[src/rtl/serial_frame_store_pkg.sv]
// Shared definitions for the serial frame store: state encoding and default sizes.
package serial_frame_store_pkg;

    localparam int unsigned DEF_COUNTER_SIZE = 4;
    localparam int unsigned DEF_BUFFER_SIZE  = 16;

    typedef enum logic {
        ST_FILL    = 1'b0,
        ST_PENDING = 1'b1
    } state_e;

endpackage

[src/rtl/serial_frame_store_if.sv]
// Output frame handshake between the store and its consumer.
// STORE_PARITY_EN adds buffer_parity alongside buffer.
interface serial_frame_store_if #(
    parameter int unsigned buffer_size = 16
);
    logic                   out_valid;
    logic                   out_ready;
    logic [buffer_size-1:0] buffer;
`ifdef STORE_PARITY_EN
    logic                   buffer_parity;

    modport master (output out_valid, output buffer, output buffer_parity, input out_ready);
    modport slave  (input out_valid, input buffer, input buffer_parity, output out_ready);
`else
    modport master (output out_valid, output buffer, input out_ready);
    modport slave  (input out_valid, input buffer, output out_ready);
`endif
endinterface

[src/rtl/serial_frame_store_bit_write_decoder.sv]
// Decodes the strobed bit index and merges the write into the fill bank, mask and count.
module bit_write_decoder #(
    parameter int unsigned counter_size = 4,
    parameter int unsigned buffer_size  = 16
) (
    input  logic                    oeenable,
    input  logic [2*counter_size:0] ramadrs,
    input  logic                    txda,
    input  logic [buffer_size-1:0]  bank_q,
    input  logic [buffer_size-1:0]  mask_q,
    input  logic [counter_size:0]   fill_count_q,
    output logic                    write_en,
    output logic [buffer_size-1:0]  bank_merged,
    output logic [buffer_size-1:0]  mask_merged,
    output logic [counter_size:0]   fill_count_merged,
    output logic                    mask_full
);
    localparam logic [counter_size:0] BUF_SIZE_W = (counter_size+1)'(buffer_size);

    logic [counter_size-1:0] index;
    logic                    unused_adr;

    assign index      = ramadrs[2*counter_size:counter_size+1];
    assign unused_adr = ^ramadrs[counter_size:0];
    assign write_en   = !oeenable && ({1'b0, index} < BUF_SIZE_W);

    always_comb begin
        bank_merged       = bank_q;
        mask_merged       = mask_q;
        fill_count_merged = fill_count_q;
        for (int unsigned i = 0; i < buffer_size; i++) begin
            if (write_en && ({1'b0, index} == (counter_size+1)'(i))) begin
                bank_merged[i] = txda;
                mask_merged[i] = 1'b1;
                if (!mask_q[i]) begin
                    fill_count_merged = fill_count_q + (counter_size+1)'(1);
                end
            end
        end
    end

    assign mask_full = &mask_merged;

endmodule

[src/rtl/serial_frame_store.sv]
// Serial bit capture into a fill bank with one frame of elastic output buffering.
// STORE_PARITY_EN adds a registered XOR of buffer on the output interface.
module serial_frame_store
    import serial_frame_store_pkg::*;
#(
    parameter int unsigned counter_size = DEF_COUNTER_SIZE,
    parameter int unsigned buffer_size  = DEF_BUFFER_SIZE,
    parameter bit          partial_ok   = 1'b1
) (
    input  logic                    clock,
    input  logic                    reset,
    input  logic                    oeenable,
    input  logic [2*counter_size:0] ramadrs,
    input  logic                    txda,
    input  logic                    frame_end,
    output logic [counter_size:0]   fill_count,
    output logic                    overflow,
    serial_frame_store_if.master    out_if
);
    state_e                 state_q, state_d;
    logic [buffer_size-1:0] bank_q, bank_d;
    logic [buffer_size-1:0] mask_q, mask_d;
    logic [counter_size:0]  fill_count_q, fill_count_d;
    logic [buffer_size-1:0] buffer_q, buffer_d;
    logic                   out_valid_q, out_valid_d;
    logic                   overflow_q, overflow_d;

    logic                   write_en;
    logic [buffer_size-1:0] bank_merged;
    logic [buffer_size-1:0] mask_merged;
    logic [counter_size:0]  fill_count_merged;
    logic                   mask_full;
    logic                   consume;
    logic                   complete;

    bit_write_decoder #(
        .counter_size (counter_size),
        .buffer_size  (buffer_size)
    ) u_decoder (
        .oeenable          (oeenable),
        .ramadrs           (ramadrs),
        .txda              (txda),
        .bank_q            (bank_q),
        .mask_q            (mask_q),
        .fill_count_q      (fill_count_q),
        .write_en          (write_en),
        .bank_merged       (bank_merged),
        .mask_merged       (mask_merged),
        .fill_count_merged (fill_count_merged),
        .mask_full         (mask_full)
    );

    assign consume  = out_valid_q && out_if.out_ready;
    assign complete = mask_full || (frame_end && partial_ok);

    always_comb begin
        state_d      = state_q;
        bank_d       = bank_q;
        mask_d       = mask_q;
        fill_count_d = fill_count_q;
        buffer_d     = buffer_q;
        out_valid_d  = out_valid_q;
        overflow_d   = overflow_q;
        unique case (state_q)
            ST_FILL: begin
                bank_d       = bank_merged;
                mask_d       = mask_merged;
                fill_count_d = fill_count_merged;
                if (consume) begin
                    out_valid_d = 1'b0;
                end
                if (complete) begin
                    if (!out_valid_q || consume) begin
                        buffer_d     = bank_merged;
                        out_valid_d  = 1'b1;
                        bank_d       = '0;
                        mask_d       = '0;
                        fill_count_d = '0;
                    end else begin
                        // Slot busy: keep the merged bank frozen until the consumer drains.
                        state_d = ST_PENDING;
                    end
                end
            end
            ST_PENDING: begin
                if (write_en) begin
                    overflow_d = 1'b1;
                end
                if (consume) begin
                    buffer_d     = bank_q;
                    bank_d       = '0;
                    mask_d       = '0;
                    fill_count_d = '0;
                    state_d      = ST_FILL;
                end
            end
            default: state_d = ST_FILL;
        endcase
    end

    always_ff @(posedge clock) begin
        if (!reset) begin
            state_q      <= ST_FILL;
            bank_q       <= '0;
            mask_q       <= '0;
            fill_count_q <= '0;
            buffer_q     <= '0;
            out_valid_q  <= 1'b0;
            overflow_q   <= 1'b0;
        end else begin
            state_q      <= state_d;
            bank_q       <= bank_d;
            mask_q       <= mask_d;
            fill_count_q <= fill_count_d;
            buffer_q     <= buffer_d;
            out_valid_q  <= out_valid_d;
            overflow_q   <= overflow_d;
        end
    end

`ifdef STORE_PARITY_EN
    logic parity_q;

    always_ff @(posedge clock) begin
        if (!reset) begin
            parity_q <= 1'b0;
        end else begin
            parity_q <= ^buffer_d;
        end
    end

    assign out_if.buffer_parity = parity_q;
`endif

    assign out_if.out_valid = out_valid_q;
    assign out_if.buffer    = buffer_q;
    assign fill_count       = fill_count_q;
    assign overflow         = overflow_q;

endmodule
[src/flat_wrapper.sv]
// flat-port wrapper written by rule: the top's interface ports become plain ports
module serial_frame_store_flat import serial_frame_store_pkg::*;
#(
    parameter int unsigned counter_size = DEF_COUNTER_SIZE,
    parameter int unsigned buffer_size  = DEF_BUFFER_SIZE,
    parameter bit          partial_ok   = 1'b1
)
  (clock, reset, oeenable, ramadrs, txda, frame_end, fill_count, overflow, out_if_out_valid, out_if_buffer, out_if_out_ready);
  serial_frame_store_if #(.buffer_size(buffer_size)) out_if_i ();
  input  logic clock;
  input  logic reset;
  input  logic oeenable;
  input  logic [2*counter_size:0] ramadrs;
  input  logic txda;
  input  logic frame_end;
  output logic [counter_size:0] fill_count;
  output logic overflow;
  output wire logic [$bits(out_if_i.out_valid)-1:0] out_if_out_valid;
  output wire logic [$bits(out_if_i.buffer)-1:0] out_if_buffer;
  input wire logic [$bits(out_if_i.out_ready)-1:0] out_if_out_ready;
  assign out_if_out_valid = out_if_i.out_valid;
  assign out_if_buffer = out_if_i.buffer;
  assign out_if_i.out_ready = out_if_out_ready;
  serial_frame_store #(.counter_size(counter_size), .buffer_size(buffer_size), .partial_ok(partial_ok)) u_core (.clock(clock), .reset(reset), .oeenable(oeenable), .ramadrs(ramadrs), .txda(txda), .frame_end(frame_end), .fill_count(fill_count), .overflow(overflow), .out_if(out_if_i));
endmodule
[config.mk]
export PLATFORM = asap7
export DESIGN_NAME = serial_frame_store_flat
export DESIGN_NICKNAME = d
export VERILOG_FILES = /design/src/rtl/serial_frame_store_pkg.sv /design/src/rtl/serial_frame_store_if.sv /design/src/rtl/serial_frame_store_bit_write_decoder.sv /design/src/rtl/serial_frame_store.sv /design/src/flat_wrapper.sv
export SDC_FILE = /design/constraint.sdc
export NUM_CORES = 1
export LEC_CHECK = 0
export CELL_PAD_IN_SITES_DETAIL_PLACEMENT = 0
export CELL_PAD_IN_SITES_GLOBAL_PLACEMENT = 2
export CORE_AREA = 1 1 8.7 16.4
export CORNER = BC
export DETAILED_ROUTE_END_ITERATION = 10
export DIE_AREA = 0 0 9.7 17.4
export DONT_BUFFER_PORTS = 1
export HOLD_SLACK_MARGIN = 10.0
export PLACE_DENSITY_LB_ADDON = 0.05
export SYNTH_ARGS = -nofsm -noshare
export SYNTH_HDL_FRONTEND = slang
export SYNTH_HIERARCHICAL = 1
export SYNTH_MINIMUM_KEEP_SIZE = 0
export SYNTH_SLANG_ARGS = --single-unit
[constraint.sdc]
# times in ps, capacitances in fF
create_clock -name clock -period 450 [get_ports clock]
set_clock_uncertainty 5 [all_clocks]
set_input_delay 67.5 -clock clock [delete_from_list [all_inputs] [get_ports clock]]
set_output_delay 67.5 -clock clock [all_outputs]
set_load 2 [all_outputs]
# --- Word-level counts from Yosys, hierarchy flattened ---
# Cells that the tools add are included.
# W data, S select, Z words.
totals:
  input_bits: 15
  word_cells: 139
  out_inout_bits: 23
  ff_bits: 56
op_classes:
  n_mux: 86
  add_sub_neg: 1
  reduce_logical: 25
  eq_ne: 18
  n_bitwise: 2
op_table:
  columns: ["cell", "count"]
  rows:
  - ["$mux W5", 35]
  - ["$mux W16", 8]
  - ["$pmux W16 S2", 3]
  - ["$mux W1", 38]
  - ["$eq A4 B4 Y1 const B", 8]
  - ["$logic_and A1 B1 Y1", 17]
  - ["$eq A4 B3 Y1 const B", 4]
  - ["$reduce_and A16 Y1", 1]
  - ["$pmux W5 S2", 1]
  - ["$eq A4 B2 Y1 const B", 2]
  - ["$add A5 B1 Y5 const B", 1]
  - ["$eq A4 B1 Y1 const B", 1]
  - ["$logic_not A4 Y1", 1]
  - ["$ne A2 B1 Y1 const B", 2]
  - ["$reduce_and A3 Y1", 1]
  - ["$logic_not A1 Y1", 2]
  - ["$logic_or A1 B1 Y1", 2]
  - ["$ne A2 B2 Y1 const B", 1]
  - ["$not A1 Y1", 2]
  - ["$pmux W1 S2", 1]
  - ["$reduce_and A2 Y1", 1]

# --- Logic depth before layout (Yosys ltp) ---
# Gate-level depths: netlist of run 1.
depth:
  depth_word: 36
  ltp_mapped: 14
  mapped_depth_nobuf: 10

# --- Cells and area by module ---
# The synthesis of run 1 kept the hierarchy.
modules_own_cells:
  columns: ["module", "instances", "seq_area_each_um2", "area_per_inst_um2", "cells_each"]
  rows:
  - ["serial_frame_store", 1, 16.330, 36.144, 289]
  - ["bit_write_decoder", 1, 0.000, 13.399, 136]

# --- Worst setup path before layout of run 1 ---
# No wires, ideal clock.
synth_path:
  kind: "input to register"
  start: "input ramadrs[8]"
  end: "register u_core.buffer_q[10], in the netlist u_core/out_if.buffer[10]"
  required_time_ps: 434.9
  t_arrival_ps: 306.8
  n_path_buf: 3
  stages: 13
  path_slack_ps: 128.1
  cell_sequence: "BUFx6f -> INVx5 -> AND2x4 -> BUFx12f -> AO21x2 -> AND4x1 -> AND5x1 -> AND3x2 -> NOR2x1 -> AND2x4 -> BUFx2 -> OR3x1 -> OA211x2"
synth_between:
  elab_chain_len: 7
  elab_cells_between_ends: 56
  classes_between: "16 x eq/ne; 20 x mux; 20 x reduce/logical"
synth_rtl:
  columns: ["item", "line_no", "source"]
  rows:
  - ["start, declared", "flat_wrapper.sv:13", "input logic [2*counter_size:0] ramadrs;"]
  - ["$eq A4 B2 Y1", "serial_frame_store_bit_write_decoder.sv:32", "if (write_en && ({1'b0, index} == (counter_size+1)'(i))) begin"]
  - ["$logic_and A1 B1 Y1", "serial_frame_store_bit_write_decoder.sv:32", null]
  - ["$mux W1", "serial_frame_store_bit_write_decoder.sv:32", null]
  - ["named net u_core.mask_merged[3]", "serial_frame_store.sv:30", "logic [buffer_size-1:0] mask_merged;"]
  - ["$reduce_and A16 Y1", "serial_frame_store_bit_write_decoder.sv:42", "assign mask_full = &mask_merged;"]
  - ["named net u_core.mask_full", "serial_frame_store.sv:32", "logic mask_full;"]
  - ["$logic_or A1 B1 Y1", "serial_frame_store.sv:54", "assign complete = mask_full || (frame_end && partial_ok);"]
  - ["$ne A2 B1 Y1 (no source line)", null, null]
  - ["$reduce_and A3 Y1 (no source line)", null, null]
  - ["end signal, assigned", "serial_frame_store.sv:115", "buffer_q <= buffer_d;"]
  - ["end, declared", "serial_frame_store.sv:24", "logic [buffer_size-1:0] buffer_q, buffer_d;"]
# The timed path passes the listed nets, and every way through them passes these cells. The select of a mux whose other input is x is not followed.
# A chain may end at the register's enable or synchronous reset.

# --- Worst setup path after layout of run 1 ---
layout_path:
  start: "input ramadrs[6]"
  end: "register u_core.buffer_q[13], in the netlist u_core/out_if.buffer[13]"
layout_between:
  elab_chain_len: 7
  elab_cells_between_ends: 56
  classes_between: "16 x eq/ne; 20 x mux; 20 x reduce/logical"
layout_rtl:
  columns: ["item", "line_no"]
  rows:
  - ["$eq A4 B3 Y1", "serial_frame_store_bit_write_decoder.sv:32"]
  - ["$logic_and A1 B1 Y1", "serial_frame_store_bit_write_decoder.sv:32"]
  - ["$mux W1", "serial_frame_store_bit_write_decoder.sv:32"]
  - ["named net u_core.mask_merged[5]", "serial_frame_store.sv:30"]
  - ["$reduce_and A16 Y1", "serial_frame_store_bit_write_decoder.sv:42"]
  - ["named net u_core.mask_full", "serial_frame_store.sv:32"]
  - ["$logic_or A1 B1 Y1", "serial_frame_store.sv:54"]
  - ["$ne A2 B1 Y1 (no source line)", null]
  - ["$reduce_and A3 Y1 (no source line)", null]
# The timed path passes the listed nets, and every way through them passes these cells. The select of a mux whose other input is x is not followed.

==> impl_results.md, run 1 <==
* RSZ-0062 raised after global routing: no
* Critical Path RT at 482 ps
* Worst Tran Pin Value at 145 ps
* Cts bufs inserted at 5
* Die Y at 17.4 um
* Final-stage net count at 414
* Leakage power at 34.6 nW
* Power density over cell area at 7610 nW/um^2
* Max Cap Viol at 0
* TritonCTS clock tree: built
* HP Class: in -> reg
* Routed WL at 1050 um
* Congestion Overflow GR at 0
* Non-filler cells, final at 512
* Placed cells at 504
* Final Setup Violations at 0
* Root Driver: BUFx4
* Seq/Total Area, Yosys at 0.330
* Initial Utilization at 0.427
* Top post-synthesis cells by area: DFFHQNx1 (33%), AND2x2 (10%), AO32x1 (8.9%)
* Critical setup path kind: in -> reg
* Area grow syn2layout at 2.15%
* Buf/Inv on CP at 1
* CP delay by family, top: simple AND/OR/NAND/NOR gates
* Tot GR Track Use at 0.0761
* Worst skew pair latency at 45 ps
* M3 wire len at 572 um
* Initial DRT Pass Iterations at 4
* Critical-path cell list: INVx1 -> AND3x1 -> AO21x2 -> AND4x1 -> AND5x1 -> AND3x2 -> NOR2x1 -> AND2x4 -> NOR2x1 -> OA211x2
* Netlist Area Pre-Place at 49.5 sq um
* Final worst path period need at 329 ps
* Final hold vios at 0
* Synth warn at 34
* Post-synth cell types at 33
* Largest net degree at the start of global routing at 57
* Vias in the first global route at 3,206
* Internal power at 283 uW
* Routability cong. at 0.507
* Setup bufs post-CTS at 0
* CTS max path bufs at 2
* Max incr delay on CP at 56 ps
* Post-synth top area cell: DFFHQNx1
* CP endpoint kind: register
* Top-area cell type share of the netlist area at 0.330
* Levels on crit path at 10
* Fin Setup TNS at 0 ps
* Post-layout util at 0.436
* Synth top cells by count: INVx1 (66), AND2x2 (57), DFFHQNx1 (56), AO21x1 (44), AO32x1 (38)
* Routed Antenna Nets at 0
* Critical path's most frequent cell: NOR2x1
* IO Pins at 38
* Final max-slew violation count at 0
* Most common cell in the synthesized netlist: INVx1
* Peak Freq at 3040 MHz
* Row cnt at 56
* Share of flip-flops with an asynchronous set or reset at 0
* Wire length on M2 at 387 um
* Count of input and output buffers at 0
* Max IR drop VDD at 0.00274 V
* Register bit total from synthesis at 56
* Core Area at 116 sq um
* Predominant post-synthesis flop cell: DFFHQNx1
* Sw Ratio at 0.265
* Layout cell share with drive strength beyond 1 at 0.278
* Tcrit/Tclk final at 0.730
* Clock-pin slew on the worst setup and hold paths at 27 ps
* Crit Path Max Fanout at 17
* Via density at 6.77
* Clock sinks at 56
* Initial DRC count at 52
* Htree depth at 2
* Die width at 9.70 um
* # hold bufs at CTS at 0
* WL M4 at 58 um
* Sw power at 102 uW
* Avg Inst Size Synth at 0.117 sq um
* Syn nets at 440
* Synth Instances at 425
* Combinational Power Share at 0.157
* Antenna Cells at 0
* Critical path data arrival time at 361 ps
* CP Launch Type: input port
* Run status: complete, no violations
* Worst Hold Depth at 1
* Fill cells at 640
* First-pass GRT wire length at 1620 um
* Die ar. at 169 sq um
* Crit path max-delay cell type: AND3x1
* DRC at 0
* Clock share of power at 0.325
* Slew headroom at 0.548
* # resized after CTS at 0
* Routed via count at 3,466
* Sequential power share at 0.519
* Worst reg-to-reg path cell count at 4
* Post-DP HPWL at 699 um
* Routed length per placed instance at 2.05 um
[logic make-up (layout without fill, tap and decap cells)]
group,after synthesis,count (layout),synth area share
and+or+nand+nor,149,149,0.278
DFF,56,56,0.330
xor gates and xnor gates,5,5,0.0174
AOI/OAI and AO/OA,112,112,0.244
buffers and inverters,103,78,0.132
[per-stage QoR]
step	instance area, sq um	hold WS, ps	worst slack (ps)	power (mW)
floorplan	49.5	50.9	128	0.274
global placement	49.5	52.0	71.4	0.268
detailed placement	49.5	52.4	69.4	0.268
CTS	50.6	18.8	123	0.388
global route	50.6	21.4	109	0.395
finish	50.6	19.9	121	0.385
[power groups by stage]
stage               sequential (mW)  clock [mW]  combinational [mW]
floorplan                     0.206           0              0.0683
global route                  0.200       0.132              0.0635
global placement              0.207           0              0.0604
CTS                           0.200       0.127              0.0610
finish                        0.200       0.125              0.0603
detailed placement            0.207           0              0.0609
[worst register-to-register path, stage delays in order (launching register included)]
cell and delay [ps]:
DFFHQNx1 95, INVx2 62, AO21x2 59, NOR2x1 52
OA211x2 34
[worst paths after layout]
kind                           start                       end  slack, ps
max                       ramadrs[6]  u_core/out_if.buffer[13]        121
min                            reset         u_core/bank_q[12]         20
max reg2reg           u_core/state_q  u_core/out_if.buffer[13]        137
min reg2reg  u_core/out_if.buffer[3]   u_core/out_if.buffer[3]         53
[cells in the final DEF, fill, tap and decap left out]
cell and n:
AND2x2 57, AND2x4 2, AND3x1 24, AND3x2 2, AND3x4 2, AND4x1 5
AND5x1 1, AO21x1 44, AO21x2 5, AO32x1 38, BUFx12 2, BUFx3 1
BUFx4 5, BUFx4f 1, DFFHQNx1 56, INVx1 66, INVx2 1, INVx4 1
INVx5 1, NAND2x1 14, NAND2x2 1, NOR2x1 7, OA211x2 17, OA21x2 3
OA31x2 4, OAI21x1 1, OR2x2 4, OR3x1 22, OR3x2 1, OR4x1 2
OR5x1 5, XOR2x1 4, XOR2x2 1
[cell type report]
cell class	instances	area (sq um)	share of cell area
Sequential cell	56	16.3	0.323
Inverter	69	3.13	0.0619
Timing Repair Buffer	1	0.0875	0.00173
Clock buffer	8	1.09	0.0216
Multi-Input combinational cell	266	26.7	0.528
Tap cell	112	3.27	0.0645
[layer usage]
metal	global-route usage	vias to the layer above	share of wire
M6	0	0	0
M2	0.146	1887	0.37
M7	0	-	0
M5	0.0229	0	0.031
M1	-	1404	-
M4	0.0167	23	0.055
M3	0.179	152	0.54
[registers in the layout (all words and copies together) (netlist names)]
register	cells
u_core/out_if.out_valid	1
u_core/fill_count	5
u_core/state_q	1
u_core/bank_q	16
u_core/mask_q	16
u_core/overflow	1
u_core/out_if.buffer	16
Note: power is estimated with default switching activity, not from simulation.
==> inputs of run 2 (changes only) <==
--- a/config.mk
+++ b/config.mk
@@ -5,12 +5,13 @@
 export SDC_FILE = /design/constraint.sdc
 export NUM_CORES = 1
 export LEC_CHECK = 0
+export ABC_AREA = 1
 export CELL_PAD_IN_SITES_DETAIL_PLACEMENT = 0
 export CELL_PAD_IN_SITES_GLOBAL_PLACEMENT = 2
-export CORE_AREA = 1 1 8.7 16.4
+export CORE_AREA = 1 1 10.3 19.7
 export CORNER = BC
 export DETAILED_ROUTE_END_ITERATION = 10
-export DIE_AREA = 0 0 9.7 17.4
+export DIE_AREA = 0 0 11.3 20.7
 export DONT_BUFFER_PORTS = 1
 export HOLD_SLACK_MARGIN = 10.0
 export PLACE_DENSITY_LB_ADDON = 0.05
==> constraint.sdc (replaced) <==
# times in ps, capacitances in fF
create_clock -name clock -period 295 [get_ports clock]
set_clock_uncertainty 5 [all_clocks]
set_input_delay 44.25 -clock clock [delete_from_list [all_inputs] [get_ports clock]]
set_output_delay 44.25 -clock clock [all_outputs]
set_load 2 [all_outputs]
==> impl_results.md, run 2 <==
* Synth top cells by count: NAND2x1 (107), INVx1 (84), AOI21x1 (56), DFFHQNx1 (56), OAI21x1 (40)
* Fin worst setup slack at 47.4 ps
* Clock sinks at 56
* Max Cap Viol at 0
* Leakage power at 40.7 nW
* M3 wire len at 694 um
* Routed via count at 3,850
* Adder-cell share of the synthesized area at 0
* Final worst path period need at 248 ps
* CP Launch Type: register
* Max IR drop VDD at 0.00263 V
* Fin Setup TNS at 0 ps
* Initial DRT Pass Iterations at 3
* Htree depth at 2
* Reg2Reg Setup Slack at 47 ps
* Worst Hold Depth at 3
* Critical-path cell list: INVx1 -> INVx1 -> OAI21x1 -> AND4x1 -> AND4x1 -> INVx1 -> NAND2x2 -> AOI21x1 -> BUFx6f -> NAND2x1 -> AOI21x1
* Post-route design area at 65.4 sq um
* Synth Instances at 525
* Worst reg-to-reg path cell count at 11
* Buf/Inv on CP at 4
* Final Setup Violations at 0
* Largest net degree at the start of global routing at 55
* Top-area cell type share of the netlist area at 0.263
* Power, Total at 573 uW
* Top post-synthesis cells by area: DFFHQNx1 (26%), NAND2x1 (15%), AOI21x1 (11%)
* Die width at 11.3 um
* Die ar. at 234 sq um
* Die Y at 20.7 um
* Place WS at 7.89 ps
* CP endpoint kind: register
* Post-DP HPWL at 911 um
* Routed WL at 1180 um
* Area grow syn2layout at 5.19%
* Count of input and output buffers at 0
* Row cnt at 68
* Critical path's most frequent cell: INVx1
* Compound-gate portion of the synthesized area at 0.257
* Largest family of logic cells by synthesized area: simple AND/OR/NAND/NOR gates
* CTS max path bufs at 2
* Routability cong. at 0.525
* TritonCTS clock tree: built
* Slew headroom at 0.659
* Netlist Area Pre-Place at 62.1 sq um
* Commonest non-fill, non-tap cells in the layout: NAND2x1 (107), INVx1 (83), AOI21x1 (56), DFFHQNx1 (56), OAI21x1 (40)
* Initial DRC count at 48
* First-pass GRT wire length at 1900 um
* Layout cell share with drive strength beyond 1 at 0.152
* Synth warn at 34
* Crit Path Max Fanout at 18
* Core Area at 170 sq um
* Final hold vios at 0
* Routed length per placed instance at 1.79 um
* Share of flip-flops with an asynchronous set or reset at 0
* XOR/XNOR Fraction of Synth Area at 0.0110
* Via density at 5.82
* Congestion Overflow GR at 0
* Crit path max-delay cell type: DFFHQNx1
* Peak Freq at 4040 MHz
* Worst skew pair latency at 46 ps
* WL M4 at 40 um
* IO Pins at 38
* Cts bufs inserted at 5
* Worst flop-to-flop path endpoint: u_core/fill_count[4]
* Tcrit/Tclk final at 0.839
* Worst R2R Start: u_core/mask_q[7]
* Wire length on M2 at 411 um
* Critical path data arrival time at 286 ps
* Hold EP: u_core/state_q
* Most common cell after layout, fill and taps aside: NAND2x1
* DRC at 0
* Register bit total from synthesis at 56
* Final max-slew violation count at 0
* Routed Antenna Nets at 0
* Placed Area at 64.2 sq um
* # resized after CTS at 0
* Worst Tran Pin Value at 109 ps
* Avg Inst Size Synth at 0.118 sq um
* HP Class: in -> reg
* Initial Utilization at 0.367
* Final-stage net count at 539
* CP delay by family, top: simple AND/OR/NAND/NOR gates
* Seq/Total Area, Yosys at 0.263
* Simple-gate share of the synthesized area at 0.339
* Critical Path RT at 334 ps
* Run status: complete, no violations
* Predominant post-synthesis flop cell: DFFHQNx1
* Max incr delay on CP at 37 ps
* Vias in the first global route at 3,723
* Worst hold path startpoint: frame_end
* Power density over cell area at 8770 nW/um^2
* Critical setup path kind: reg -> reg
* Setup bufs post-CTS at 0
* Post-synth top area cell: DFFHQNx1
* Tot GR Track Use at 0.0655
* Antenna Cells at 0
* RSZ-0062 raised after global routing: no
* Clock-pin slew on the worst setup and hold paths at 23 ps
* Most common cell in the synthesized netlist: NAND2x1
* Post-layout util at 0.386
* Post-synth cell types at 32
* Syn nets at 540
* Root Driver: BUFx4
==> run 2: cell types whose count changed in the layout (fill, tap and decap cells not counted), sizes merged, moves of 18 or more <==
cell   delta
AOI21    +56
AND3     -23
NAND2   +100
OAI21    +39
NAND3    +30
AND2     -54
INV      +26
NOR2     +25
AO21     -18
OR3      -23
BUF      +18
AO32     -38
==> run 2: worst max path at each step <==
stage | slack (ps) | depth (start not counted) | from | endpoint
finish | 47 | 11 | u_core/mask_q[7] | u_core/fill_count[4]
global route | 39 | 11 | u_core/mask_q[7] | u_core/fill_count[0]
CTS | 49 | 11 | u_core/mask_q[7] | u_core/fill_count[4]
detailed placement | 8 | 13 | ramadrs[7] | u_core/fill_count[4]
global placement | 10 | 13 | ramadrs[7] | u_core/fill_count[1]
floorplan | 18 | 13 | ramadrs[6] | u_core/out_if.buffer[12]
==> run 2: layout make-up <==
class / instances / area [sq um]
Sequential cell: 56 / 16.3
Multi-Input combinational cell: 347 / 37.7
Tap cell: 136 / 3.97
Clock inverter: 1 / 0.0729
Inverter: 94 / 4.51
Fill cell: 888 / 104
Timing Repair Buffer: 20 / 1.98
Clock buffer: 7 / 0.816
==> run 2: metrics by stage <==
step	instances	hold slack [ps]
after floorplan	525	39.5
after global placement	649	40.0
after detailed placement	649	39.9
after CTS	661	11.6
after global routing	661	12.1
final	661	14.3
==> run 2: routing by layer <==
layer | vias up | share of wire | GRT usage
M7 | - | 0 | 0
M6 | 0 | 0 | 0
M5 | 0 | 0.031 | 0.0202
M4 | 28 | 0.034 | 0.0116
M3 | 76 | 0.59 | 0.157
M2 | 2105 | 0.35 | 0.124
M1 | 1641 | - | -
==> run 2: cells by family after synthesis <==
kind of cell	after synthesis
AO/OA/AOI/OAI	146
XOR/XNOR	4
buffers and inverters	122
flip-flops	56
AND/OR/NAND/NOR	197
==> run 2: what timing repair did <==
| action | in CTS | in global routing |
|---|---|---|
| endpoints found under the hold margin | 3 | 0 |
| hold buffers | 4 | 0 |
| setup endpoints to repair | 0 | 0 |
==> run 2: power by group <==
part / total, mW / internal (mW) / switching [mW]
Sequential: 0.293 / 0.290 / 0.00219
Clock: 0.168 / 0.0703 / 0.0980
Combinational: 0.112 / 0.0323 / 0.0800
Total: 0.573 / 0.393 / 0.180
==> run 2: worst register-to-register path: stages (launching register included) <==
cell and delay [ps]:
DFFHQNx1 37, INVx1 11, INVx1 18, OAI21x1 12
AND4x1 26, AND4x1 29, INVx1 13, NAND2x2 12
AOI21x1 21, BUFx6f 28, NAND2x1 27, AOI21x1 8
==> inputs of run 3 (changes only) <==
--- a/config.mk
+++ b/config.mk
@@ -8,10 +8,10 @@
 export ABC_AREA = 1
 export CELL_PAD_IN_SITES_DETAIL_PLACEMENT = 0
 export CELL_PAD_IN_SITES_GLOBAL_PLACEMENT = 2
-export CORE_AREA = 1 1 10.3 19.7
+export CORE_AREA = 1 1 9.9 18.8
 export CORNER = BC
 export DETAILED_ROUTE_END_ITERATION = 10
-export DIE_AREA = 0 0 11.3 20.7
+export DIE_AREA = 0 0 10.9 19.8
 export DONT_BUFFER_PORTS = 1
 export HOLD_SLACK_MARGIN = 10.0
 export PLACE_DENSITY_LB_ADDON = 0.05
==> constraint.sdc (replaced) <==
# times in ps, capacitances in fF
create_clock -name clock -period 250 [get_ports clock]
set_clock_uncertainty 5 [all_clocks]
set_input_delay 37.5 -clock clock [delete_from_list [all_inputs] [get_ports clock]]
set_output_delay 37.5 -clock clock [all_outputs]
set_load 2 [all_outputs]
==> impl_results.md, run 3 (same netlist as run 2, synthesis figures left out) <==
* Die Y at 19.8 um
* Via density at 5.84
* Reg2Reg Setup Slack at 13 ps
* CP Launch Type: register
* Buf/Inv on CP at 5
* CP endpoint kind: register
* Post-DP HPWL at 907 um
* CP delay by family, top: buffers and inverters
* Root Driver: BUFx4
* Routing usage on M3 at 0.172
* Routed Antenna Nets at 0
* RSZ-0062 raised after global routing: no
* Sequential power share at 0.445
* Placed Area at 66.8 sq um
* Peak Freq at 4220 MHz
* HP Class: in -> reg
* Final Setup Violations at 0
* Congestion Overflow GR at 0
* Max Cap Viol at 0
* Max IR drop VDD at 0.00393 V
* Routability cong. at 0.510
* Setup bufs post-CTS at 0
* Fill cells at 824
* Clock sinks at 56
* Run status: complete, no violations
* Die width at 10.9 um
* Most common cell after layout, fill and taps aside: NAND2x1
* Largest net degree at the start of global routing at 55
* Routed length per placed instance at 1.72 um
* M3 wire len at 694 um
* Sw power at 223 uW
* Worst skew pair latency at 47 ps
* Tot GR Track Use at 0.0700
* Final hold vios at 0
* Critical-path cell list: INVx1 -> INVx1 -> OAI21x1 -> AND4x1 -> AND4x1 -> INVx1 -> NAND2x2 -> BUFx3 -> OA21x2 -> OA21x2 -> BUFx2
* Grt M4 use at 0.0123
* Critical setup path kind: reg -> reg
* Post-route design area at 68.7 sq um
* Core Area at 155 sq um
* IO Pins at 38
* Worst Tran Pin Value at 112 ps
* Initial DRT Pass Iterations at 3
* Cts bufs inserted at 5
* Final max-slew violation count at 0
* Combinational Power Share at 0.186
* DRC at 0
* Area grow syn2layout at 10.6%
* Critical path data arrival time at 273 ps
* Crit Path Max Fanout at 17
* Htree depth at 2
* Count of input and output buffers at 0
* Fin worst setup slack at 12.8 ps
* Internal power at 553 uW
* Slew headroom at 0.649
* Antenna Cells at 0
* GRT Max-Usage Layer: M3
* Initial DRC count at 47
* M2 GRT Util at 0.129
* First-pass GRT wire length at 1900 um
* # hold bufs at CTS at 6
* Die ar. at 216 sq um
* Leakage power at 44.5 nW
* WL M4 at 40 um
* Max incr delay on CP at 37 ps
* Commonest non-fill, non-tap cells in the layout: NAND2x1 (100), INVx1 (82), AOI21x1 (56), DFFHQNx1 (56), OAI21x1 (40)
* Vias in the first global route at 3,791
* TritonCTS clock tree: built
* Power density over cell area at 11,300 nW/um^2
* Final-stage net count at 564
* CTS max path bufs at 2
* Sw Ratio at 0.288
* Routed WL at 1170 um
* Crit path max-delay cell type: DFFHQNx1
* Critical Path RT at 286 ps
* Routed via count at 3,969
* Final worst path period need at 237 ps
* Row cnt at 65
* Initial Utilization at 0.400
* Place WS at -4.64 ps
* Non-filler cells, final at 680
* Wire length on M2 at 400 um
* # resized after CTS at 0
* Clock-pin slew on the worst setup and hold paths at 26 ps
* Tcrit/Tclk final at 0.949
* Clock share of power at 0.369
* Layout cell share with drive strength beyond 1 at 0.209
* Placed cells at 666
* Critical path's most frequent cell: INVx1
## run 3: cell count changes in the layout (fill, tap and decap cells not counted)
cell | before | now
BUFx3 | 11 | 33
NAND2x1 | 107 | 100
NAND2x2 | 8 | 15
BUFx24 | 0 | 2
NOR3x1 | 4 | 2
NOR3x2 | 1 | 3
BUFx12 | 1 | 0
BUFx2 | 5 | 6
BUFx4f | 0 | 1
BUFx6f | 5 | 6
INVx1 | 83 | 82
## run 3: metal layers
layer,up-vias,part of all wire
M4,23,0.034
M1,1688,-
M2,2141,0.34
M6,0,0
M5,0,0.029
M3,117,0.59
M7,-,0
## run 3: layout make-up
cell class	count	area [sq um]	area share
sequential	56	16.3	0.238
tap	130	3.79	0.0552
multi-input combinational	347	38.4	0.558
timing repair buffer	45	4.20	0.0611
inverter	94	4.53	0.0660
clock buffer	8	1.50	0.0219
## run 3: power by group through the flow
stage	combinational [mW]	clock, mW	sequential (mW)
floorplan	0.144	0	0.359
global placement	0.143	0	0.360
detailed placement	0.144	0	0.360
CTS	0.147	0.292	0.346
global route	0.152	0.300	0.346
finish	0.144	0.286	0.346
## run 3: final timing paths
kind | depth (start not counted) | endpoint | start
setup / recovery | 11 | u_core/out_if.out_valid | u_core/mask_q[11]
hold / removal | 2 | u_core/bank_q[0] | reset
setup reg to reg | 11 | u_core/out_if.out_valid | u_core/mask_q[11]
hold reg to reg | 3 | u_core/mask_q[8] | u_core/mask_q[8]
## run 3: metrics by stage
stage	setup TNS (ps)	util	power (mW)	hold slack (ps)
floorplan	-186	-	0.503	32.7
global placement	-17.2	0.430	0.503	33.1
detailed placement	-36.0	0.430	0.503	33.2
CTS	0	0.442	0.785	12.5
global route	0	0.442	0.799	12.8
finish	0	0.442	0.777	10.9
## run 3: worst register-to-register path, delay by kind of cell (launching register included)
family	cells	stage delay (ps)
buffers and inverters	5	78
and+or+nand+nor	3	65
AOI/OAI and AO/OA	3	48
DFF	1	37
